===== config.mk =====
export PLATFORM = asap7
export DESIGN_NAME = pow2_scale_stage
export DESIGN_NICKNAME = d
export VERILOG_FILES = /design/src/rtl/fft_fp_pkg.sv /design/src/rtl/fp_pow2_scale.sv /design/src/rtl/pow2_scale_stage.sv
export SDC_FILE = /design/constraint.sdc
export NUM_CORES = 1
export LEC_CHECK = 0
export BUFFER_PORTS_ARGS = -buffer_cell BUFx3_ASAP7_75t_R
export CORE_UTILIZATION = 30
export CORNER = TC
export DETAILED_ROUTE_END_ITERATION = 10
export MAX_ROUTING_LAYER = M5
export SKIP_LAST_GASP = 1
export SYNTH_ARGS = -nofsm -noshare
export SYNTH_HDL_FRONTEND = slang
export SYNTH_SLANG_ARGS = --single-unit

===== constraint.sdc =====
# times in ps, capacitances in fF
create_clock -name clk -period 650 [get_ports clk]
set_input_delay 65 -clock clk [delete_from_list [all_inputs] [get_ports clk]]
set_output_delay 65 -clock clk [all_outputs]
set_load 2 [all_outputs]

===== src/rtl/fft_fp_pkg.sv =====
// Shared definitions for the FFT floating-point datapath.
//
// Holds the IEEE-754 single-precision field layout, the reserved
// all-ones exponent, the default scaling parameters, and the class
// enumeration used to steer the power-of-two scaling logic. The
// classify() helper maps a raw exponent to its handling class for a
// given shift amount.
package fft_fp_pkg;

    localparam int SIGN_BIT  = 31;
    localparam int EXP_MSB   = 30;
    localparam int EXP_LSB   = 23;
    localparam int EXP_W     = 8;
    localparam int MANT_W    = 23;

    localparam logic [EXP_W-1:0] EXP_INF = 8'd255;

    localparam int DEFAULT_SHIFT     = 6;
    localparam int DEFAULT_FRAME_LEN = 125;

    typedef enum logic [1:0] {
        ZERO,
        NORMAL,
        UFLOW,
        SPECIAL
    } fp_class_t;

    // Exponents 1..shift fall below the smallest normal after scaling,
    // so they are flushed rather than turned into denormals.
    function automatic fp_class_t classify(input logic [EXP_W-1:0] exp_field,
                                           input logic [EXP_W-1:0] shift);
        fp_class_t cls;
        if (exp_field == EXP_INF) begin
            cls = SPECIAL;
        end else if (exp_field == '0) begin
            cls = ZERO;
        end else if (exp_field <= shift) begin
            cls = UFLOW;
        end else begin
            cls = NORMAL;
        end
        return cls;
    endfunction

endpackage


===== src/rtl/fp_pow2_scale.sv =====
// Combinational divide-by-2^SHIFT for one IEEE-754 single component.
//
// Ports:
//   word   - raw 32-bit input component
//   cls    - precomputed class of word (from fft_fp_pkg::classify)
//   scaled - scaled 32-bit component
//   uflow  - high when a normal value was flushed to signed zero
module fp_pow2_scale
    import fft_fp_pkg::*;
#(
    parameter int SHIFT = DEFAULT_SHIFT
) (
    input  logic [31:0] word,
    input  fp_class_t   cls,
    output logic [31:0] scaled,
    output logic        uflow
);

    localparam logic [EXP_W-1:0] SHIFT_E = EXP_W'(SHIFT);

    // Sign is preserved in every class; only NORMAL touches the exponent,
    // and the class guarantees the subtraction cannot wrap.
    always_comb begin
        scaled = word;
        uflow  = 1'b0;
        case (cls)
            ZERO: begin
                scaled = {word[SIGN_BIT], 31'b0};
            end
            UFLOW: begin
                scaled = {word[SIGN_BIT], 31'b0};
                uflow  = 1'b1;
            end
            NORMAL: begin
                scaled = {word[SIGN_BIT],
                          word[EXP_MSB:EXP_LSB] - SHIFT_E,
                          word[MANT_W-1:0]};
            end
            default: begin
                scaled = word;
            end
        endcase
    end

endmodule


===== src/rtl/pow2_scale_stage.sv =====
// Two-stage pipelined power-of-two scaler for complex FFT samples.
//
// Each accepted complex sample is divided by 2^SHIFT per component.
// Samples are tagged with the last-of-frame marker, and the last sample
// of each frame reports whether any component in that frame underflowed.
//
// Ports:
//   clk, rst_n          - clock and synchronous active-low reset
//   in_valid, in_ready  - input handshake
//   a_re, a_img         - input real/imaginary components (IEEE-754)
//   out_valid, out_ready- output handshake
//   a1_re, a1_img       - scaled real/imaginary components
//   out_last            - sample is last of its frame
//   frame_uflow         - with out_last: frame saw an underflow flush
module pow2_scale_stage
    import fft_fp_pkg::*;
#(
    parameter int SHIFT     = DEFAULT_SHIFT,
    parameter int FRAME_LEN = DEFAULT_FRAME_LEN
) (
    input  logic        clk,
    input  logic        rst_n,
    input  logic        in_valid,
    output logic        in_ready,
    input  logic [31:0] a_re,
    input  logic [31:0] a_img,
    output logic        out_valid,
    input  logic        out_ready,
    output logic [31:0] a1_re,
    output logic [31:0] a1_img,
    output logic        out_last,
    output logic        frame_uflow
);

    localparam int CNT_W = (FRAME_LEN > 1) ? $clog2(FRAME_LEN) : 1;
    localparam logic [CNT_W-1:0] LAST_IDX = CNT_W'(FRAME_LEN - 1);
    localparam logic [EXP_W-1:0] SHIFT_E  = EXP_W'(SHIFT);

    logic             advance;
    logic             accept;
    logic [CNT_W-1:0] frame_cnt;
    logic             sticky;

    logic             s1_valid;
    logic             s1_last;
    logic [31:0]      s1_re;
    logic [31:0]      s1_img;
    fp_class_t        s1_re_cls;
    fp_class_t        s1_img_cls;

    logic [31:0]      scaled_re;
    logic [31:0]      scaled_img;
    logic             uflow_re;
    logic             uflow_img;
    logic             s1_uflow;

    // Whole pipeline stalls together when the output is held.
    assign advance  = !out_valid || out_ready;
    assign in_ready = rst_n && advance;
    assign accept   = in_valid && in_ready;

    fp_pow2_scale #(.SHIFT(SHIFT)) u_scale_re (
        .word   (s1_re),
        .cls    (s1_re_cls),
        .scaled (scaled_re),
        .uflow  (uflow_re)
    );

    fp_pow2_scale #(.SHIFT(SHIFT)) u_scale_img (
        .word   (s1_img),
        .cls    (s1_img_cls),
        .scaled (scaled_img),
        .uflow  (uflow_img)
    );

    assign s1_uflow = uflow_re || uflow_img;

    // Index of the next accepted sample within its frame.
    always_ff @(posedge clk) begin
        if (!rst_n) begin
            frame_cnt <= '0;
        end else if (accept) begin
            frame_cnt <= (frame_cnt == LAST_IDX) ? '0 : frame_cnt + 1'b1;
        end
    end

    // Stage 1: capture raw words, their classes and the last-of-frame tag.
    always_ff @(posedge clk) begin
        if (!rst_n) begin
            s1_valid   <= 1'b0;
            s1_last    <= 1'b0;
            s1_re      <= '0;
            s1_img     <= '0;
            s1_re_cls  <= ZERO;
            s1_img_cls <= ZERO;
        end else if (advance) begin
            s1_valid <= accept;
            if (accept) begin
                s1_last    <= (frame_cnt == LAST_IDX);
                s1_re      <= a_re;
                s1_img     <= a_img;
                s1_re_cls  <= classify(a_re[EXP_MSB:EXP_LSB], SHIFT_E);
                s1_img_cls <= classify(a_img[EXP_MSB:EXP_LSB], SHIFT_E);
            end
        end
    end

    // Stage 2: register the scaled words. The frame sticky is folded in as
    // each sample enters this stage; it restarts once the last sample of a
    // frame has been loaded, so the following frame's first sample can set
    // it again on the same edge the last sample is transferred out.
    always_ff @(posedge clk) begin
        if (!rst_n) begin
            out_valid   <= 1'b0;
            out_last    <= 1'b0;
            frame_uflow <= 1'b0;
            a1_re       <= '0;
            a1_img      <= '0;
            sticky      <= 1'b0;
        end else if (advance) begin
            out_valid <= s1_valid;
            if (s1_valid) begin
                a1_re       <= scaled_re;
                a1_img      <= scaled_img;
                out_last    <= s1_last;
                frame_uflow <= s1_last && (sticky || s1_uflow);
                sticky      <= s1_last ? 1'b0 : (sticky || s1_uflow);
            end
        end
    end

endmodule

==> impl_metrics.tcl, run 1 <==
set metrics [dict create \
    cts_tree "built" \
    antenna_cells 0 \
    chipWidth_um 19.64 \
    fmax_ghz 2.919 \
    place_congestion 0.5408 \
    critPathCaptureType "flip-flop" \
    synth_xor_area_share_pct 2.061 \
    cp.required_ps 712 \
    grt_max_degree 112 \
    layout_setup_ws_ps 307.4 \
    synth-seq-cells 145 \
    seqPwrFrac_pct 44.8 \
    m3_length_um 882 \
    die_h_um 19.64 \
    drt_iter0_markers 133 \
    hpwlAfterDp_mm 1.306 \
    multi_input_area_sq_um 40.26 \
    start_kind "input pin" \
    syn_nets 824 \
    worstRegToRegCells 3 \
    post-place-cells 971 \
    dr_wl_m4_um 168 \
    grt_pass1_wl_mm 3.100 \
    pre_cts_ws_ps 220.3 \
    hold_path_class "in -> reg" \
    clockRootBuffer "BUFx4" \
    p_sw_share_pct 24.77 \
    fin_skew_ps 6.123 \
    worst_pin_slew_ps 292.7 \
    tns_ps 0 \
    m2_length_um 844 \
    core_sq_um 309.0 \
    ir_drop_mv 1.795 \
    clock_path_buffers 2 \
    async_reset_ff_share_pct 0 \
    drt-pass1-iter-count 4 \
    fin_hold_ws_ps 7.109 \
    clock-sinks 145 \
    finalMaxSlewViolations 0 \
    viasPerCell 6.206 \
    cts.clk_slew.worst_paths_ps 16 \
    period_share_pct 52.71 \
    routedWlPerCell_um 1.860 \
    yosys.area_share.simple_pct 23.08 \
    cp.arrival_ps 405 \
    synthesis.instances 756 \
    first_global_vias 6082 \
    top_layer "M5" \
    synth.avg_cell_area_sq_um 0.1235 \
    synth_area_leaders "DFFHQNx1 (45%), AND3x1 (7.7%), AOI21x1 (6.9%), AO21x1 (6.8%), INVx1 (6.7%)" \
    start_util_pct 30.23 \
    p_leak_uw 0.1112 \
    pwr-share-comb_pct 11.7 \
    synth-main-ff-cell "DFFHQNx1" \
    routed_wirelength_mm 1.979 \
    worstSetupPathType "in -> reg" \
    numCtsBuffers 17 \
    power.switching_uw 161.2 \
    die-area_sq_um 385.8 \
    slew_headroom_pct 8.528 \
    synth.distinct_cells 32 \
    yosys.area.top_type_share_pct 45.28 \
    clkPwrFrac_pct 43.5 \
    synth-adder-area-share_pct 0 \
    drive_gt1_share_pct 31.26 \
    rsz0062_at_grt "false" \
    final_antenna_net_count 0 \
    final_common_cell "DFFHQNx1" \
    ys_warn_count 1 \
    yosysSeqAreaShare_pct 45.28 \
    min_path_cells 3 \
    syn_area_sq_um 93.39 \
    synth-compound-area-share_pct 17.97 \
    hold_viol 0 \
    synth_comb_area_leader "simple AND/OR/NAND/NOR gates" \
    finalSetupViolations 0 \
    nets 989 \
    maxCapViolCount 0 \
    power.density_mw_per_mm2 5657 \
    synth_area_leader_cell "DFFHQNx1" \
    num_rows 65 \
    port_buffers 135 \
    status "complete, no violations" \
    regArea_sq_um 42.28 \
    cts-resized-gates 0 \
    grt_overflow 0 \
    drc 0 \
    ioPinCount 136 \
    final_cell_mix "DFFHQNx1 (145), INVx1 (143), BUFx3 (138)" \
    period_needed_ps 342.6 \
    clk_latency_ps 84 \
    fill_cells 1514 \
    num_vias 6603 \
    fin_cells 1064 \
    internal_power_uw 489.4 \
    grt_use_total_pct 8.189 \
    h-tree-depth 4 \
    cp_max_fo 62 \
    area_growth_pct 23.18 \
]
## timing repair
| item | 4_1_cts | 5_1_grt |
|---|---|---|
| setup buffers | 0 | 0 |
| hold buffers | 47 | 14 |
| hold endpoints to repair | 47 | 14 |
## critical path: stages
cell,delay (ps)
BUFx3,35
BUFx3,83
INVx3,129
OR3x1,59
OAI21x1,10
## final timing paths
check                               from                endpoint  slack [ps]
setup / recovery                   rst_n  s1_re[23]$_SDFFE_PN0P_         307
hold / removal                  a_re[23]  s1_re[23]$_SDFFE_PN0P_           7
setup reg to reg  out_valid$_SDFFE_PN0P_  a1_re[29]$_SDFFE_PN0P_         310
hold reg to reg   s1_re[12]$_SDFFE_PN0P_  a1_re[12]$_SDFFE_PN0P_          60
## per-layer routing
layer  GRT usage (%)  vias up
M5             2.014        0
M1                 -     2772
M6                 -        0
M7                 -        -
M2             14.72     3424
M3             11.50      316
M4             2.668       91
## power by group through the flow
stage	sequential, uW	clock (uW)	combinational, uW
CTS	292	287	75.6
global placement	300	0	70.2
detailed placement	300	0	70.3
finish	291	283	76.2
global route	292	295	80.6
floorplan	296	0	59.0
## Yosys cell counts (all sizes together) (7+ instances only)
cell,number
AND2,14
AND3,82
AO21,73
AOI21,55
BUF,53
DFFHQN,145
INV,144
NAND2,56
NOR2,7
OA21,13
OA211,10
OR2,7
OR3,61
XNOR2,10
## cells by family (layout without fill, tap and decap cells)
family,Yosys count,after routing
flip-flops,145,145
XOR/XNOR,12,12
buffers and inverters,197,375
AO/OA/AOI/OAI,162,162
AND/OR/NAND/NOR,240,240
## sequential cells by signal, indices dropped and copies added (netlist names)
register,flops
s1_re,32
sticky,1
a1_re,32
s1_last,1
out_valid,1
s1_img,32
frame_uflow,1
s1_re_cls,2
out_last,1
s1_img_cls,2
frame_cnt,7
a1_img,32
s1_valid,1
## final cells by class
cell class,instances,area share (%)
multi-input cells,414,34.99
well taps,130,3.295
clock buffers,25,4.499
flip-flops and latches,145,36.76
clock inverters,7,0.5957
repair buffers,199,14.36
inverters,144,5.501
## per-stage QoR
stage	instance area [sq um]	total power, uW	utilization [%]
finish	115.0	650.7	37.23
detailed placement	104.7	370.5	33.90
floorplan	93.38	354.6	-
CTS	114.0	654.7	36.90
global route	115.0	667.9	37.23
global placement	104.7	370.3	33.90
Note: power is estimated with default switching activity, not from simulation.
==> run 2, diff against run 1 <==
Settings changed: ABC_AREA from default to 1.
Clock period 650 ps to 360 ps, I/O delays scaled along.
==> impl_metrics.tcl, run 2 <==
set metrics [dict create \
    status "complete, no violations" \
    pwr-share-comb_pct 12.3 \
    cp_max_fo 24 \
    core_sq_um 290.3 \
    cp.required_ps 436 \
    first_global_vias 6111 \
    synth_area_leaders "DFFHQNx1 (48%), NOR2x1 (7.3%), AO21x1 (7.1%), AO32x1 (6.4%), AND2x2 (5.3%)" \
    hpwlAfterDp_mm 1.276 \
    tns_ps 0 \
    antenna_cells 0 \
    die_h_um 19.10 \
    layout_setup_ws_ps 87.01 \
    synth.distinct_cells 30 \
    numCtsBuffers 17 \
    worstSetupPathType "reg -> reg" \
    drt_iter0_markers 151 \
    viasPerCell 6.295 \
    fin_skew_ps 6.380 \
    fill_cells 1380 \
    p_leak_uw 0.1092 \
    cts_setup_buffers 0 \
    start_util_pct 30.23 \
    grt_pass1_wl_mm 3.041 \
    m2_length_um 837 \
    syn_area_sq_um 87.74 \
    yosys.area.top_type_share_pct 48.19 \
    critPathCaptureType "flip-flop" \
    grt_overflow 0 \
    placed_area_sq_um 100.8 \
    cts.clk_slew.worst_paths_ps 16 \
    clock_path_buffers 2 \
    clock-sinks 145 \
    port_buffers 135 \
    grt_max_degree 75 \
    finalMaxSlewViolations 0 \
    routedWlPerCell_um 1.905 \
    routed_wirelength_mm 1.951 \
    synth-main-ff-cell "DFFHQNx1" \
    drc 0 \
    regArea_sq_um 42.28 \
    internal_power_uw 910.2 \
    dr_wl_m4_um 144 \
    final_antenna_net_count 0 \
    synth_most_common_cell "DFFHQNx1" \
    synth.avg_cell_area_sq_um 0.1321 \
    drt-pass1-iter-count 3 \
    fin_util_pct 39.51 \
    async_reset_ff_share_pct 0 \
    p_sw_share_pct 24.88 \
    synthTopCellsByCount "DFFHQNx1 (145), INVx1 (94), NOR2x1 (73)" \
    maxCapViolCount 0 \
    finalSetupViolations 0 \
    worst_pin_slew_ps 115.9 \
    power.density_mw_per_mm2 10570 \
    num_rows 63 \
    syn_nets 732 \
    multi_input_area_sq_um 37.44 \
    nets 953 \
    synth-seq-cells 145 \
    synth_area_leader_cell "DFFHQNx1" \
    ys_warn_count 1 \
    cts_tree "built" \
    grt_use_total_pct 8.551 \
    place_congestion 0.5881 \
    hold_path_class "in -> reg" \
    slew_headroom_pct 63.78 \
    clk_latency_ps 85 \
    final_common_cell "DFFHQNx1" \
    pre_cts_ws_ps 86.39 \
    rsz0062_at_grt "false" \
    area_growth_pct 30.69 \
    power.switching_uw 301.5 \
    cp.arrival_ps 349 \
    period_share_pct 75.83 \
    h-tree-depth 4 \
    fmax_ghz 3.663 \
    design_area_sq_um 114.7 \
    period_needed_ps 273.0 \
    hold_viol 0 \
    yosysSeqAreaShare_pct 48.19 \
    m3_length_um 898 \
    start_kind "flip-flop" \
    final_cell_mix "DFFHQNx1 (145), BUFx3 (141), BUFx2 (100)" \
    clockRootBuffer "BUFx4" \
    ir_drop_mv 3.275 \
    seqPwrFrac_pct 43.1 \
    drive_gt1_share_pct 40.53 \
    ioPinCount 136 \
    synthesis.instances 664 \
    num_vias 6446 \
    chipWidth_um 19.10 \
    clkPwrFrac_pct 44.6 \
    die-area_sq_um 364.8 \
    finalPower_uw 1212 \
]
==> run 2: changes by cell type in the layout (fill, tap and decap cells not counted), moves of 12 or more <==
cell / before / now
AND2x2: 14 / 53
AND3x1: 82 / 16
AO32x1: 4 / 48
AOI21x1: 55 / 25
BUFx2: 63 / 100
INVx1: 143 / 93
NAND2x1: 55 / 26
NOR2x1: 6 / 73
OAI21x1: 1 / 13
OR3x1: 61 / 10
==> run 2: path summary, 6_finish.rpt <==
kind / from / endpoint / slack (ps) / cells after the start
min reg2reg: a1_img[31]$_SDFFE_PN0P_ / a1_img[31]$_SDFFE_PN0P_ / 53 / 1
max reg2reg: out_valid$_SDFFE_PN0P_ / a1_img[11]$_SDFFE_PN0P_ / 87 / 6
max: out_valid$_SDFFE_PN0P_ / a1_img[11]$_SDFFE_PN0P_ / 87 / 6
min: a_img[8] / s1_img[8]$_SDFFE_PN0P_ / 4 / 4
==> run 2: stage by stage <==
step           hold slack [ps]  cells
3_5_place_dp             53.42    893
2_1_floorplan            44.20    664
3_3_place_gp             53.66    893
5_1_grt              0.0007772   1024
6_report                 4.443   1024
4_1_cts                 0.1163   1004
==> run 2: cell type report <==
| class | count | share of cell area, % |
|---|---|---|
| clock buffers | 23 | 4.628 |
| well taps | 126 | 3.204 |
| clock inverters | 9 | 1.170 |
| inverters | 97 | 3.789 |
| repair buffers | 245 | 17.69 |
| flip-flops and latches | 145 | 36.87 |
| multi-input cells | 379 | 32.65 |
==> run 2: power by group through the flow <==
| stage | logic, uW | registers, uW | clock network, uW |
|---|---|---|---|
| final | 149 | 522 | 540 |
| after global routing | 158 | 522 | 562 |
| after global placement | 132 | 538 | 0 |
| after floorplan | 99.4 | 536 | 0 |
| after detailed placement | 132 | 538 | 0 |
| after CTS | 147 | 522 | 547 |
==> run 2: timing repair <==
action                                 in CTS  in global routing
hold buffers                               79                 20
endpoints found under the hold margin      68                 20
resized for setup                           0                  0
==> run 2: kinds of logic (layout without fill, tap and decap cells) <==
kind of cell,count (synthesis),count (layout),synth area share (%)
compound gates,176,176,20.87
xor+xnor,6,6,1.097
buf+inv,140,374,9.139
simple gates,197,197,20.70
flops,145,145,48.19
==> run 2: critical path: stages (launching register included) <==
cell	delay, ps
DFFHQNx1	67
NOR2x2	23
NOR2x2	14
INVx2	32
NOR2x1	40
BUFx3	45
AO32x1	40
==> run 2: per-layer routing <==
layer / global-route usage (%) / vias up / share of wire (%)
M1: - / 2625 / -
M2: 15.08 / 3440 / 43
M3: 12.57 / 300 / 46
M4: 2.354 / 81 / 7.4
M5: 2.125 / 0 / 3.6
M6: - / 0 / 0
M7: - / - / 0
==> run 3, diff against run 2 <==
Settings changed: ABC_AREA 1 to 0.
Clock period 360 ps to 250 ps, I/O delays scaled along.
==> impl_metrics.tcl, run 3 (same netlist as run 1, synthesis figures left out) <==
set metrics [dict create \
    hold_viol 0 \
    area_growth_pct 38.13 \
    period_needed_ps 239.7 \
    hp-start "rst_n" \
    clock_path_buffers 2 \
    status "complete, no violations" \
    cp.required_ps 321 \
    final_common_cell "BUFx2" \
    place_congestion 0.5646 \
    antenna_cells 0 \
    start_kind "flip-flop" \
    cts_tree "built" \
    worstSetupPathType "reg -> reg" \
    fill_cells 1584 \
    grt_max_degree 58 \
    ir_drop_mv 4.192 \
    placed_area_sq_um 108.9 \
    port_buffers 135 \
    drive_gt1_share_pct 41.90 \
    maxCapViolCount 0 \
    m3_length_um 995 \
    drc 0 \
    ioPinCount 136 \
    die_h_um 19.64 \
    grt_pass1_wl_mm 3.423 \
    cp_max_fo 24 \
    viasPerCell 5.989 \
    finalSetupViolations 0 \
    core_sq_um 309.0 \
    worstRegToRegCells 6 \
    final_cell_mix "BUFx2 (194), BUFx3 (159), DFFHQNx1 (145)" \
    die-area_sq_um 385.8 \
    fmax_ghz 4.171 \
    worstReg2RegEnd "s1_img[0]$_SDFFE_PN0P_" \
    nets 1160 \
    h-tree-depth 4 \
    hpwlAfterDp_mm 1.469 \
    rsz0062_at_grt "false" \
    routed_wirelength_mm 2.142 \
    period_share_pct 95.89 \
    first_global_vias 7180 \
    worst_pin_slew_ps 92.24 \
    design_area_sq_um 129.0 \
    drt_iter0_markers 151 \
    tns_ps 0 \
    power.density_mw_per_mm2 13430 \
    dr_wl_m4_um 158 \
    num_rows 65 \
    clk_latency_ps 85 \
    ff2ff_setup_slack_ps 10 \
    r2r_start "out_valid$_SDFFE_PN0P_" \
    hold_path_class "in -> reg" \
    chipWidth_um 19.64 \
    fin_skew_ps 6.731 \
    routedWlPerCell_um 1.734 \
    final_antenna_net_count 0 \
    drt-pass1-iter-count 4 \
    cp.arrival_ps 310 \
    clock-sinks 145 \
    start_util_pct 30.23 \
    min_path_cells 3 \
    clockRootBuffer "BUFx4" \
    m2_length_um 910 \
    grt_use_total_pct 8.902 \
    critPathCaptureType "flip-flop" \
    cts.clk_slew.worst_paths_ps 15 \
    grt_overflow 0 \
    slew_headroom_pct 71.17 \
    numCtsBuffers 17 \
    holdPathEnd "frame_cnt[6]$_SDFFE_PN0P_" \
    p_leak_uw 0.1290 \
    finalMaxSlewViolations 0 \
    num_vias 7397 \
]
run 3: cell count changes in the layout (fill, tap and decap cells not counted), sizes merged, moves of 5 or more:
cell,previous run,this run
AND3,16,82
XNOR2,3,10
INV,104,152
NOR3,6,0
OR3,10,61
OA211,4,10
BUF,268,394
AOI21,25,55
OAI21,13,1
NOR2,76,7
NAND2,28,56
OR2,2,7
AO32,48,4
AND2,53,14
run 3: metal layers:
metal	track usage [%]	share of wire (%)	vias up
M3	13.22	46	348
M1	-	-	3114
M4	2.191	7.4	91
M5	1.876	3.6	0
M7	-	0	-
M6	-	0	0
M2	16.05	42	3844
run 3: how the worst max path moves through the flow:
stage	startpoint	end	slack, ps	cells past startpoint
2_1_floorplan	out_valid$_SDFFE_PN0P_	a1_re[0]$_SDFFE_PN0P_	22	6
3_3_place_gp	out_valid$_SDFFE_PN0P_	a1_re[29]$_SDFFE_PN0P_	16	5
3_5_place_dp	out_valid$_SDFFE_PN0P_	a1_re[29]$_SDFFE_PN0P_	12	5
4_1_cts	out_valid$_SDFFE_PN0P_	s1_img[8]$_SDFFE_PN0P_	7	5
5_1_grt	out_valid$_SDFFE_PN0P_	s1_re[0]$_SDFFE_PN0P_	1	6
6_report	out_valid$_SDFFE_PN0P_	s1_img[0]$_SDFFE_PN0P_	10	6
run 3: stage by stage:
stage | worst slack [ps] | hold slack, ps | utilization [%] | std cells | power, uW
3_5_place_dp | 11.83 | 48.73 | 35.26 | 1007 | 984.7
2_1_floorplan | 22.00 | 31.35 | - | 756 | 921.8
6_report | 10.27 | 4.060 | 41.75 | 1235 | 1733
3_3_place_gp | 16.07 | 48.48 | 35.26 | 1007 | 984.8
5_1_grt | 1.025 | 0.08062 | 41.75 | 1235 | 1777
4_1_cts | 7.069 | 0.03354 | 41.60 | 1231 | 1739
run 3: power by group:
| part | internal [uW] | switching (uW) |
|---|---|---|
| sequential | 730 | 19.9 |
| combinational | 147 | 123 |
| clock | 418 | 294 |
run 3: worst max-delay path, cell delays in order, from the launching register on:
cell and delay [ps]:
DFFHQNx1 68, OA21x2 36, NAND2x2 20, BUFx6f 30, AND3x1 29, AO21x1 16
BUFx2 18
run 3: layout make-up:
cell class	instances	area, sq um	area share (%)
repair buffers	370	30.72	23.82
inverters	144	6.328	4.906
flip-flops and latches	145	42.28	32.78
multi-input cells	414	40.26	31.21
clock buffers	24	4.870	3.775
clock inverters	8	0.7436	0.5765
well taps	130	3.791	2.939
run 3: what timing repair did:
action,4_1_cts,5_1_grt
setup buffers,0,3
hold buffers,192,1
setup endpoints to repair,0,21
resized for setup,0,1
endpoints found under the hold margin,69,1
